===== src/rtl/dmem_bridge_if.sv =====
// dmem_bridge_if: registered valid/ready request channel plus response channel
// between the data-memory bridge (master) and the memory/bus (slave).
interface dmem_bridge_if;
  logic        bus_req_valid;
  logic        bus_req_ready;
  logic [31:0] bus_addr;
  logic        bus_we;
  logic [3:0]  bus_be;
  logic [31:0] bus_wdata;
  logic        bus_rsp_valid;
  logic [31:0] bus_rdata;
  modport master (
    output bus_req_valid, bus_addr, bus_we, bus_be, bus_wdata,
    input  bus_req_ready, bus_rsp_valid, bus_rdata
  );
  modport slave (
    input  bus_req_valid, bus_addr, bus_we, bus_be, bus_wdata,
    output bus_req_ready, bus_rsp_valid, bus_rdata
  );
endinterface


===== src/rtl/dmem_bridge.sv =====
// dmem_bridge: turns the core's combinational data-memory request into a registered
// valid/ready bus transaction, stalling the core until the access retires.
module dmem_bridge #(
  parameter int unsigned TIMEOUT_CYCLES = 255
) (
  input  logic        clk,
  input  logic        rst,
  input  logic        mem_en,
  input  logic        mem_we,
  input  logic [31:0] mem_addr,
  input  logic [1:0]  mem_byte_sel,
  input  logic [31:0] mem_wdata,
  output logic [31:0] mem_rdata,
  output logic        halt,
  output logic        err_o,
  output logic [1:0]  err_code,
  dmem_bridge_if.master bus
);
  localparam int unsigned CW = TIMEOUT_CYCLES > 0 ? $clog2(TIMEOUT_CYCLES + 1) : 1;
  typedef enum logic [1:0] {IDLE, REQ, WAIT, DONE} state_t;
  state_t      state_q;
  logic [CW-1:0] cnt_q;
  logic [1:0]  off_q, sel_q, code_q;
  logic        we_q, req_valid_q, err_q;
  logic [3:0]  be_q;
  logic [31:0] addr_q, wdata_q, rdata_q;
  logic        mis_d, tmo_d;
  logic [3:0]  be_d;
  logic [31:0] wdata_d, sh_d, ld_d;
  assign mis_d = (mem_byte_sel == 2'b11) | (mem_byte_sel == 2'b01 & mem_addr[0]) |
                 (mem_byte_sel == 2'b10 & |mem_addr[1:0]);
  assign be_d = mem_byte_sel == 2'b00 ? 4'b0001 << mem_addr[1:0] :
                mem_byte_sel == 2'b01 ? (mem_addr[1] ? 4'b1100 : 4'b0011) : 4'b1111;
  assign wdata_d = mem_byte_sel == 2'b00 ? {4{mem_wdata[7:0]}} :
                   mem_byte_sel == 2'b01 ? {2{mem_wdata[15:0]}} : mem_wdata;
  assign sh_d = bus.bus_rdata >> {off_q, 3'b000};
  assign ld_d = sel_q == 2'b00 ? {24'h0, sh_d[7:0]} :
                sel_q == 2'b01 ? {16'h0, sh_d[15:0]} : sh_d;
  // Fires on the WAIT cycle whose increment would reach the limit, so exactly
  // TIMEOUT_CYCLES WAIT cycles elapse before giving up.
  assign tmo_d = (TIMEOUT_CYCLES != 0) && (32'(cnt_q) + 32'd1 == TIMEOUT_CYCLES);
  assign halt = (state_q == IDLE & mem_en) | state_q == REQ | state_q == WAIT;
  assign mem_rdata = rdata_q;
  assign err_o = err_q;
  assign err_code = code_q;
  assign bus.bus_req_valid = req_valid_q;
  assign bus.bus_addr = addr_q;
  assign bus.bus_we = we_q;
  assign bus.bus_be = be_q;
  assign bus.bus_wdata = wdata_q;
  always_ff @(posedge clk) begin
    if (rst) begin
      state_q <= IDLE;
      cnt_q <= '0;
      off_q <= '0;
      sel_q <= '0;
      code_q <= '0;
      we_q <= 1'b0;
      req_valid_q <= 1'b0;
      err_q <= 1'b0;
      be_q <= '0;
      addr_q <= '0;
      wdata_q <= '0;
      rdata_q <= '0;
    end else begin
      case (state_q)
        IDLE: if (mem_en) begin
          if (mis_d) begin
            state_q <= DONE;
            err_q <= 1'b1;
            code_q <= 2'b01;
            rdata_q <= '0;
          end else begin
            state_q <= REQ;
            req_valid_q <= 1'b1;
            addr_q <= {mem_addr[31:2], 2'b00};
            off_q <= mem_addr[1:0];
            sel_q <= mem_byte_sel;
            we_q <= mem_we;
            be_q <= be_d;
            wdata_q <= wdata_d;
          end
        end
        REQ: if (bus.bus_req_ready) begin
          state_q <= WAIT;
          req_valid_q <= 1'b0;
        end
        WAIT: if (bus.bus_rsp_valid) begin
          state_q <= DONE;
          cnt_q <= '0;
          if (!we_q) rdata_q <= ld_d;
        end else if (tmo_d) begin
          state_q <= DONE;
          cnt_q <= '0;
          err_q <= 1'b1;
          code_q <= 2'b10;
          rdata_q <= '0;
        end else begin
          cnt_q <= cnt_q + CW'(1);
        end
        DONE: begin
          state_q <= IDLE;
          err_q <= 1'b0;
          code_q <= 2'b00;
          cnt_q <= '0;
        end
      endcase
    end
  end
endmodule

===== src/flat_wrapper.sv =====
// flat-port wrapper written by rule: the top's interface ports become plain ports
module dmem_bridge_flat 
#(
  parameter int unsigned TIMEOUT_CYCLES = 255
)
  (clk, rst, mem_en, mem_we, mem_addr, mem_byte_sel, mem_wdata, mem_rdata, halt, err_o, err_code, bus_bus_req_valid, bus_bus_addr, bus_bus_we, bus_bus_be, bus_bus_wdata, bus_bus_req_ready, bus_bus_rsp_valid, bus_bus_rdata);
  dmem_bridge_if bus_i ();
  input  logic clk;
  input  logic rst;
  input  logic mem_en;
  input  logic mem_we;
  input  logic [31:0] mem_addr;
  input  logic [1:0] mem_byte_sel;
  input  logic [31:0] mem_wdata;
  output logic [31:0] mem_rdata;
  output logic halt;
  output logic err_o;
  output logic [1:0] err_code;
  output wire logic [$bits(bus_i.bus_req_valid)-1:0] bus_bus_req_valid;
  output wire logic [$bits(bus_i.bus_addr)-1:0] bus_bus_addr;
  output wire logic [$bits(bus_i.bus_we)-1:0] bus_bus_we;
  output wire logic [$bits(bus_i.bus_be)-1:0] bus_bus_be;
  output wire logic [$bits(bus_i.bus_wdata)-1:0] bus_bus_wdata;
  input wire logic [$bits(bus_i.bus_req_ready)-1:0] bus_bus_req_ready;
  input wire logic [$bits(bus_i.bus_rsp_valid)-1:0] bus_bus_rsp_valid;
  input wire logic [$bits(bus_i.bus_rdata)-1:0] bus_bus_rdata;
  assign bus_bus_req_valid = bus_i.bus_req_valid;
  assign bus_bus_addr = bus_i.bus_addr;
  assign bus_bus_we = bus_i.bus_we;
  assign bus_bus_be = bus_i.bus_be;
  assign bus_bus_wdata = bus_i.bus_wdata;
  assign bus_i.bus_req_ready = bus_bus_req_ready;
  assign bus_i.bus_rsp_valid = bus_bus_rsp_valid;
  assign bus_i.bus_rdata = bus_bus_rdata;
  dmem_bridge #(.TIMEOUT_CYCLES(TIMEOUT_CYCLES)) u_core (.clk(clk), .rst(rst), .mem_en(mem_en), .mem_we(mem_we), .mem_addr(mem_addr), .mem_byte_sel(mem_byte_sel), .mem_wdata(mem_wdata), .mem_rdata(mem_rdata), .halt(halt), .err_o(err_o), .err_code(err_code), .bus(bus_i));
endmodule

===== config.mk =====
export PLATFORM = asap7
export DESIGN_NAME = dmem_bridge_flat
export DESIGN_NICKNAME = d
export VERILOG_FILES = /design/src/rtl/dmem_bridge_if.sv /design/src/rtl/dmem_bridge.sv /design/src/flat_wrapper.sv
export SDC_FILE = /design/constraint.sdc
export NUM_CORES = 1
export LEC_CHECK = 0
export BUFFER_PORTS_ARGS = -buffer_cell BUFx3_ASAP7_75t_R
export CELL_PAD_IN_SITES_DETAIL_PLACEMENT = 1
export CELL_PAD_IN_SITES_GLOBAL_PLACEMENT = 2
export CORE_MARGIN = 2
export CORE_UTILIZATION = 30
export CORNER = WC
export CTS_BUF_LIST = BUFx8_ASAP7_75t_R
export DETAILED_ROUTE_END_ITERATION = 7
export PLACE_DENSITY = 0.82
export SYNTH_ARGS = -nofsm -noshare
export SYNTH_HDL_FRONTEND = slang
export SYNTH_SLANG_ARGS = --single-unit

===== constraint.sdc =====
# times in ps, capacitances in fF
create_clock -name clk -period 450 [get_ports clk]
set_input_delay 45 -clock clk [delete_from_list [all_inputs] [get_ports clk]]
set_output_delay 45 -clock clk [all_outputs]
set_load 1 [all_outputs]

==> reports/metrics.cfg, run 1 <==
[grt]
grt_first_pass_wirelength_um=4010
grt_pass1_vias=6940
grt_max_degree=90
final_global_route_overflow_total=0
grt_use_total_pct=6.99

[die]
row_count=64
die_width_um=21.6
placeableCoreArea_um2=302
start_util_pct=30.7
height_of_the_die_um=21.6
ios=210
design.die.area_um2=466

[logic_synthesis]
synth_top_cell_area_share_pct=36.8
post_synth_most_frequent_cells=INVx1_ASAP7_75t_R, DFFHQNx1_ASAP7_75t_R, BUFx2_ASAP7_75t_R
postSynthRegisterBits=117
synth_cell_types=28
post-synth-top-count-cell=INVx1_ASAP7_75t_R
synthesis.instances=797
synth_area_leaders=DFFHQNx1_ASAP7_75t_R, OA211x2_ASAP7_75t_R, BUFx2_ASAP7_75t_R
yosysWarningCount=1
post_synth_instance_area_um2=92.8
synth_async_sr_flop_share_pct=0
synth_area_leader_cell=DFFHQNx1_ASAP7_75t_R
synth_area_per_cell_um2=0.116
commonest_register_cell_after_synthesis=DFFHQNx1_ASAP7_75t_R
synth_seq_area_share_pct=36.8

[clocking]
clock_path_buffers=2
cts-root-buf=BUFx8_ASAP7_75t_R
clk_pin_slew_worst_paths_ps=21
tritoncts_clock_tree=built
cts-buffers-inserted=17
cts_htree_levels=4
cts_sinks=117
cts_setup_buffers=0
post_cts_resized=0
insertion_delay_ps=90

[drt]
drtPass1Iterations=4
routedWlPerCell_um=2.51
dr_total_vias=7191
drc_errors=0
drtAntennaViolNets=0
m4WireLength_um=335
dr_wl_m3_um=1160
detail_route.wirelength.m2_um=1030
postRouteWirelength_um=2700
avgViaCountPerCell=6.68
drt_iter0_drc=139

[timing]
final-setup-viol-count=0
fin_crit_sh_pct=96.9
total_count_of_hold_check_failures_in_the_final_report=0
worstMarginPinSlew_ps=216
clock_skew_ps=6.18
rsz_0062_raised_after_global_routing=true
relSlewSlack_pct=32.5
period_needed_ps=436
max_freq_mhz=2290
slew_violations=0

[layout]
area_growth_pct=21.0
antennaDiodeCount=0
design.final.nets=1042
final_standard_cell_count_with_taps_included_and_fillers_excluded=1076
fillCellCount=1877
drive_above_1_share_pct=53.2

[worst_hold_path]
worstHoldStart=rst
timing.hold.worst.class=in2reg

[power_and_ir_drop]
power.density_nw_per_um2=6080
worst_supply_voltage_drop_on_vdd_v=0.00181
total_power_mw=0.682
leakagePower_nw=1570

[setup_path]
timing.rr.start=u_core.cnt_q[4]
setup.worst_path.start_class=flip-flop
crit_type=reg2reg
critical_path_capture_point_type=flip-flop
cp-startpoint=u_core.cnt_q[4]
worst_ep_required_time_ps=518
arrival_ps=504
maximum_fanout_count_along_the_critical_path=11

[placed_design]
placement.io_buffers=207
detailed_place_hpwl_um=2110
gp_congestion=0.560
placedCellCount=1046

[run]
max-cap-violations=0

[outcome]
status=finished clean

==> through the flow <==
stage               setup TNS, ps  utilization [%]  instance area [um2]  setup slack, ps  hold WS, ps
finish                          0             37.1                  112             14.1         10.1
global route                -2.09             37.1                  112            -1.78         6.94
CTS                             0             37.1                  112             13.7         6.25
detailed placement              0             35.8                  108             14.2         82.3
global placement                0             35.8                  108             21.4         82.1
floorplan                       0                -                 92.9             3.37         73.6
==> layout by cell type, fill, tap and decap left out, drive strengths merged, types with 10 or more instances in the layout <==
| master | count |
|---|---|
| BUF | 261 |
| INV | 137 |
| DFFHQN | 117 |
| OA211 | 79 |
| OR2 | 61 |
| AO21 | 57 |
| AND2 | 51 |
| AO22 | 25 |
| OR3 | 24 |
| NOR2 | 23 |
| NAND2 | 21 |
| AND4 | 20 |
| OA21 | 18 |
| AND3 | 16 |
| AOI21 | 10 |
==> routing by layer <==
metal | up-vias | GRT usage (%) | share of wire (%)
M5 | 2 | 3.16 | 6.6
M7 | - | 0 | 0
M4 | 134 | 4.34 | 12
M2 | 3824 | 14.3 | 38
M1 | 2846 | - | -
M6 | 0 | 0 | 0
M3 | 385 | 12.7 | 43
==> final timing paths <==
path                                to  slack [ps]  depth (start not counted)
hold reg to reg    u_core.mem_rdata[5]         101                          2
hold / removal    u_core.bus.bus_be[2]          10                          3
setup / recovery     u_core.state_q[0]          14                          6
setup reg to reg     u_core.state_q[0]          14                          6
==> report_power, final <==
| part | switching [mW] | leakage [nW] | internal [mW] |
|---|---|---|---|
| combinational | 0.0830 | 1180 | 0.0998 |
| sequential | 0.00908 | 314 | 0.281 |
| clock | 0.0959 | 70.0 | 0.112 |
==> kinds of logic (layout without fill, tap and decap cells) <==
logic type,after synthesis,in the layout,share of synthesized area [%]
XOR/XNOR,5,5,0.864
flip-flops,117,117,36.8
other,1,2,0.0471
AO/OA/AOI/OAI,204,204,24.9
buffers and inverters,248,398,16.0
AND/OR/NAND/NOR,222,222,21.5
==> worst max-delay path: stages, from the launching register on <==
cell                  delay, ps
DFFHQNx1_ASAP7_75t_R         81
OR4x1_ASAP7_75t_R            76
OR5x2_ASAP7_75t_R            88
NAND2x2_ASAP7_75t_R          30
BUFx2_ASAP7_75t_R            57
AO32x1_ASAP7_75t_R           49
AND2x2_ASAP7_75t_R           30
==> timing repair <==
item | 4_1_cts | 5_1_grt
endpoints found under the hold margin | 2 | 0
hold buffers | 1 | 0
setup endpoints to repair | 0 | 2
==> sequential cells by signal (all words and copies together), names as in the netlist <==
name                      flops
u_core.bus.bus_addr          30
u_core.bus.bus_be             4
u_core.bus.bus_req_valid      1
u_core.bus.bus_wdata         32
u_core.bus.bus_we             1
u_core.cnt_q                  8
u_core.err_code               2
u_core.err_o                  1
u_core.mem_rdata             32
u_core.off_q                  2
u_core.sel_q                  2
u_core.state_q                2
==> final cells by class <==
class	count	area, um2	area share, %
well taps	128	3.73	3.32
clock inverters	11	0.758	0.675
repair buffers	243	21.1	18.8
tie cells	2	0.0875	0.0779
flip-flops and latches	117	34.1	30.4
clock buffers	18	3.15	2.80
inverters	126	5.54	4.93
multi-input cells	431	43.8	39.0
(Power assumes the default switching activity.)
==> run 2: changes to the inputs <==
==> constraint.sdc (replaced) <==
# times in ps, capacitances in fF
create_clock -name clk -period 450 [get_ports clk]
set_input_delay 67.5 -clock clk [delete_from_list [all_inputs] [get_ports clk]]
set_output_delay 67.5 -clock clk [all_outputs]
set_load 1 [all_outputs]
==> reports/metrics.cfg, run 2 (synthesis results as in run 1) <==
[die]
ios=210
placeableCoreArea_um2=302
design.die.area_um2=466
height_of_the_die_um=21.6
start_util_pct=30.7
die_width_um=21.6
row_count=64

[drt]
avgViaCountPerCell=6.68
postRouteWirelength_um=2760
drt_iter0_drc=120
drtAntennaViolNets=0
routedWlPerCell_um=2.55
dr_wl_m3_um=1180
drc_errors=0
drtPass1Iterations=4
detail_route.wirelength.m2_um=1070
dr_total_vias=7219
m4WireLength_um=303
maxUsedRoutingLayer=M5

[placed_design]
place_area_um2=109
pre_cts_slack_ps=9.54
detailed_place_hpwl_um=2150
placedCellCount=1049
placement.io_buffers=207
gp_congestion=0.560

[layout]
layout_common_cells=BUFx3_ASAP7_75t_R, INVx1_ASAP7_75t_R, DFFHQNx1_ASAP7_75t_R
layout_commonest_cell=BUFx3_ASAP7_75t_R
final_standard_cell_count_with_taps_included_and_fillers_excluded=1081
design.final.nets=1044
drive_above_1_share_pct=53.3
layout.core_utilization_pct=37.5
area_growth_pct=22.3
stdcell_area_um2=114
antennaDiodeCount=0

[worst_hold_path]
timing.hold.worst.class=in2reg

[grt]
grt_use_total_pct=7.11
grt_pass1_vias=7126
grt_max_degree=90
final_global_route_overflow_total=0
grt_first_pass_wirelength_um=4080

[clocking]
clk_pin_slew_worst_paths_ps=22
clock_path_buffers=2
tritoncts_clock_tree=built
insertion_delay_ps=89
cts-buffers-inserted=17
cts_sinks=117
cts-root-buf=BUFx8_ASAP7_75t_R
cts_hold_buf=0
cts_htree_levels=4

[timing]
clock_skew_ps=5.32
totalNegativeSetupSlack_ps=0
relSlewSlack_pct=33.7
rsz_0062_raised_after_global_routing=false
timing.final.ws_setup_ps=10.3
hold_ws_ps=8.19
final-setup-viol-count=0
total_count_of_hold_check_failures_in_the_final_report=0
slew_violations=0
worstMarginPinSlew_ps=212
fin_crit_sh_pct=97.7
max_freq_mhz=2270
period_needed_ps=440

[power_and_ir_drop]
leakagePower_nw=1600
total_power_mw=0.711
worst_supply_voltage_drop_on_vdd_v=0.00192
power.density_nw_per_um2=6260

[setup_path]
worst_ep_required_time_ps=519
critical_path_capture_point_type=flip-flop
maximum_fanout_count_along_the_critical_path=23
setup.worst_path.start_class=flip-flop
crit_type=reg2reg
arrival_ps=509

[run]
max-cap-violations=0

[outcome]
status=finished clean

[run 2: worst paths after layout]
| path | depth (start not counted) | from | slack (ps) | to |
|---|---|---|---|---|
| worst min register to register | 2 | u_core.mem_rdata[2] | 101 | u_core.mem_rdata[2] |
| worst max-delay path | 6 | u_core.cnt_q[4] | 10 | u_core.mem_rdata[31] |
| worst min-delay path | 2 | rst | 8 | u_core.bus.bus_be[0] |
| worst max register to register | 6 | u_core.cnt_q[4] | 10 | u_core.mem_rdata[31] |
[run 2: cell type report]
| class | instances | area (um2) |
|---|---|---|
| Inverter | 126 | 5.54 |
| Timing Repair Buffer | 245 | 21.7 |
| Sequential cell | 117 | 34.1 |
| Clock buffer | 22 | 3.85 |
| Clock inverter | 10 | 0.656 |
| Tie cell | 2 | 0.0875 |
| Fill cell | 1893 | 189 |
| Tap cell | 128 | 3.73 |
| Multi-Input combinational cell | 431 | 43.8 |
[run 2: what timing repair did]
| item | 4_1_cts | 5_1_grt |
|---|---|---|
| setup endpoints to repair | 0 | 1 |
| setup buffers | 0 | 0 |
| hold endpoints to repair | 0 | 0 |
| gates resized for setup | 0 | 1 |
[run 2: critical path: stages (launching register included)]
cell and delay (ps):
DFFHQNx1_ASAP7_75t_R 83, OR4x1_ASAP7_75t_R 77, OR5x2_ASAP7_75t_R 88, NAND2x2_ASAP7_75t_R 30, BUFx5_ASAP7_75t_R 56, AND4x1_ASAP7_75t_R 54
AO21x1_ASAP7_75t_R 25
[run 2: per-layer routing]
metal / track usage [%] / vias up
M3: 12.9 / 402
M4: 3.85 / 128
M6: 0 / 0
M1: - / 2853
M2: 14.7 / 3836
M7: 0 / -
M5: 3.64 / 0
[run 2: power by group]
part	total (mW)	leakage [nW]	switching, mW	internal, mW
logic	0.188	1200	0.0846	0.102
registers	0.291	314	0.00945	0.281
clock network	0.232	81.4	0.0977	0.134
total	0.711	1600	0.192	0.517
==> run 3: changes to the inputs <==
--- a/config.mk
+++ b/config.mk
@@ -9,11 +9,11 @@
 export CELL_PAD_IN_SITES_DETAIL_PLACEMENT = 1
 export CELL_PAD_IN_SITES_GLOBAL_PLACEMENT = 2
 export CORE_MARGIN = 2
-export CORE_UTILIZATION = 30
+export CORE_UTILIZATION = 25
 export CORNER = WC
 export CTS_BUF_LIST = BUFx8_ASAP7_75t_R
 export DETAILED_ROUTE_END_ITERATION = 7
-export PLACE_DENSITY = 0.82
+export PLACE_DENSITY = 0.71
 export SYNTH_ARGS = -nofsm -noshare
 export SYNTH_HDL_FRONTEND = slang
 export SYNTH_SLANG_ARGS = --single-unit
==> reports/metrics.cfg, run 3 (synthesis results as in run 1) <==
[drt]
postRouteWirelength_um=2830
detail_route.wirelength.m2_um=1140
routedWlPerCell_um=2.59
avgViaCountPerCell=6.55
drc_errors=0
drtAntennaViolNets=0
dr_wl_m3_um=1190
drtPass1Iterations=4
dr_total_vias=7151
m4WireLength_um=293
drt_iter0_drc=185
maxUsedRoutingLayer=M5

[run]
max-cap-violations=0

[setup_path]
slowest_library_cell_on_the_worst_path=DFFHQNx1_ASAP7_75t_R
regToRegSetupSlack_ps=16
timing.rr.start=u_core.state_q[1]
crit_chain=BUFx2 -> OR4x1 -> AND3x1 -> BUFx3 -> AND4x1 -> AO21x2
reg2reg_capture_point=u_core.mem_rdata[21]
slowest_stage_delay_cp_ps=98
ff2ff_path_depth=6
cp-startpoint=u_core.state_q[1]
critical_path_capture_point_type=flip-flop
setup.worst_path.start_class=flip-flop
crit_type=reg2reg
worstSetupEndpoint=u_core.mem_rdata[21]
arrival_ps=505
maximum_fanout_count_along_the_critical_path=25
worst_ep_required_time_ps=521

[die]
placeableCoreArea_um2=362
start_util_pct=25.6
design.die.area_um2=541
row_count=70
die_width_um=23.3
height_of_the_die_um=23.3
ios=210

[timing]
worstMarginPinSlew_ps=244
rsz_0062_raised_after_global_routing=false
slew_violations=0
timing.final.ws_setup_ps=16.0
totalNegativeSetupSlack_ps=0
relSlewSlack_pct=23.9
fin_crit_sh_pct=96.4
final-setup-viol-count=0
clock_skew_ps=6.51
hold_ws_ps=27.5
max_freq_mhz=2300
period_needed_ps=434
total_count_of_hold_check_failures_in_the_final_report=0

[power_and_ir_drop]
power.share.combinational_pct=26.7
switching_part_of_the_total_power_pct=27.5
net-switching-power_mw=0.193
leakagePower_nw=1580
total_power_mw=0.700
p_int_mw=0.506
power.density_nw_per_um2=6180
power_frac_clock_pct=31.8
worst_supply_voltage_drop_on_vdd_v=0.00208
p_seq_share_pct=41.5

[layout]
antennaDiodeCount=0
final_standard_cell_count_with_taps_included_and_fillers_excluded=1092
design.final.nets=1043
layout_common_cells=BUFx3_ASAP7_75t_R, INVx1_ASAP7_75t_R, DFFHQNx1_ASAP7_75t_R
layout_commonest_cell=BUFx3_ASAP7_75t_R
layout.core_utilization_pct=31.3
drive_above_1_share_pct=53.0
area_growth_pct=22.1
stdcell_area_um2=113

[clocking]
cts-root-buf=BUFx8_ASAP7_75t_R
cts-buffers-inserted=17
insertion_delay_ps=91
cts_setup_buffers=0
cts_sinks=117
tritoncts_clock_tree=built
clk_pin_slew_worst_paths_ps=22
cts_htree_levels=4
clock_path_buffers=2

[placed_design]
pre_cts_slack_ps=14.0
place_area_um2=109
placedCellCount=1059
detailed_place_hpwl_um=2200
placement.io_buffers=207
gp_congestion=0.553

[grt]
grt_first_pass_wirelength_um=4160
grt_max_degree=90
grt_pass1_vias=6964
final_global_route_overflow_total=0
grt_use_total_pct=6.29

[outcome]
status=finished clean

[worst_hold_path]
worstHoldStart=rst
timing.hold.worst.class=in2reg

[run 3: cell count changes in the layout (fill, tap and decap cells not counted), moves of 2 or more]
cell	delta
BUFx3_ASAP7_75t_R	+4
BUFx6f_ASAP7_75t_R	-3
BUFx8_ASAP7_75t_R	-2
INVx2_ASAP7_75t_R	+2
[run 3: worst max-delay path: cells and delay by family, from the launching register on]
kind,cells,cell delay (ps)
AO/OA/AOI/OAI,1,27
buffers and inverters,2,134
flip-flops,1,98
AND/OR/NAND/NOR,3,151
[run 3: what timing repair did]
item,4_1_cts,5_1_grt
resized for setup,0,0
hold endpoints to repair,0,2
hold buffers,0,1
[run 3: area by class of cell]
cell class                 instances  area [um2]
fill                            2063         249
multi-input combinational        431        43.8
sequential                       117        34.1
timing repair buffer             244        21.4
inverter                         126        5.54
tap                              140        4.08
clock buffer                      20        3.50
clock inverter                    12       0.758
tie                                2      0.0875
[run 3: worst min-delay path by stage]
stage                           endpoint  slack [ps]  cells past startpoint
global placement     u_core.mem_rdata[5]         102                      2
CTS                 u_core.bus.bus_be[2]           2                      2
finish              u_core.bus.bus_be[2]          28                      3
global route        u_core.bus.bus_be[2]          23                      3
floorplan           u_core.mem_rdata[24]          96                      2
detailed placement   u_core.mem_rdata[7]         102                      2
[run 3: power by group through the flow]
stage / clock network, mW / registers, mW / logic, mW
final: 0.222 / 0.291 / 0.187
after floorplan: 0 / 0.297 / 0.131
after global routing: 0.235 / 0.292 / 0.199
after detailed placement: 0 / 0.299 / 0.190
after CTS: 0.227 / 0.291 / 0.191
after global placement: 0 / 0.299 / 0.190
[run 3: layer usage]
layer | up-vias | GRT usage, %
M1 | 2851 | -
M6 | 0 | 0
M7 | - | 0
M2 | 3797 | 13.3
M5 | 0 | 2.96
M3 | 373 | 11.2
M4 | 130 | 3.75
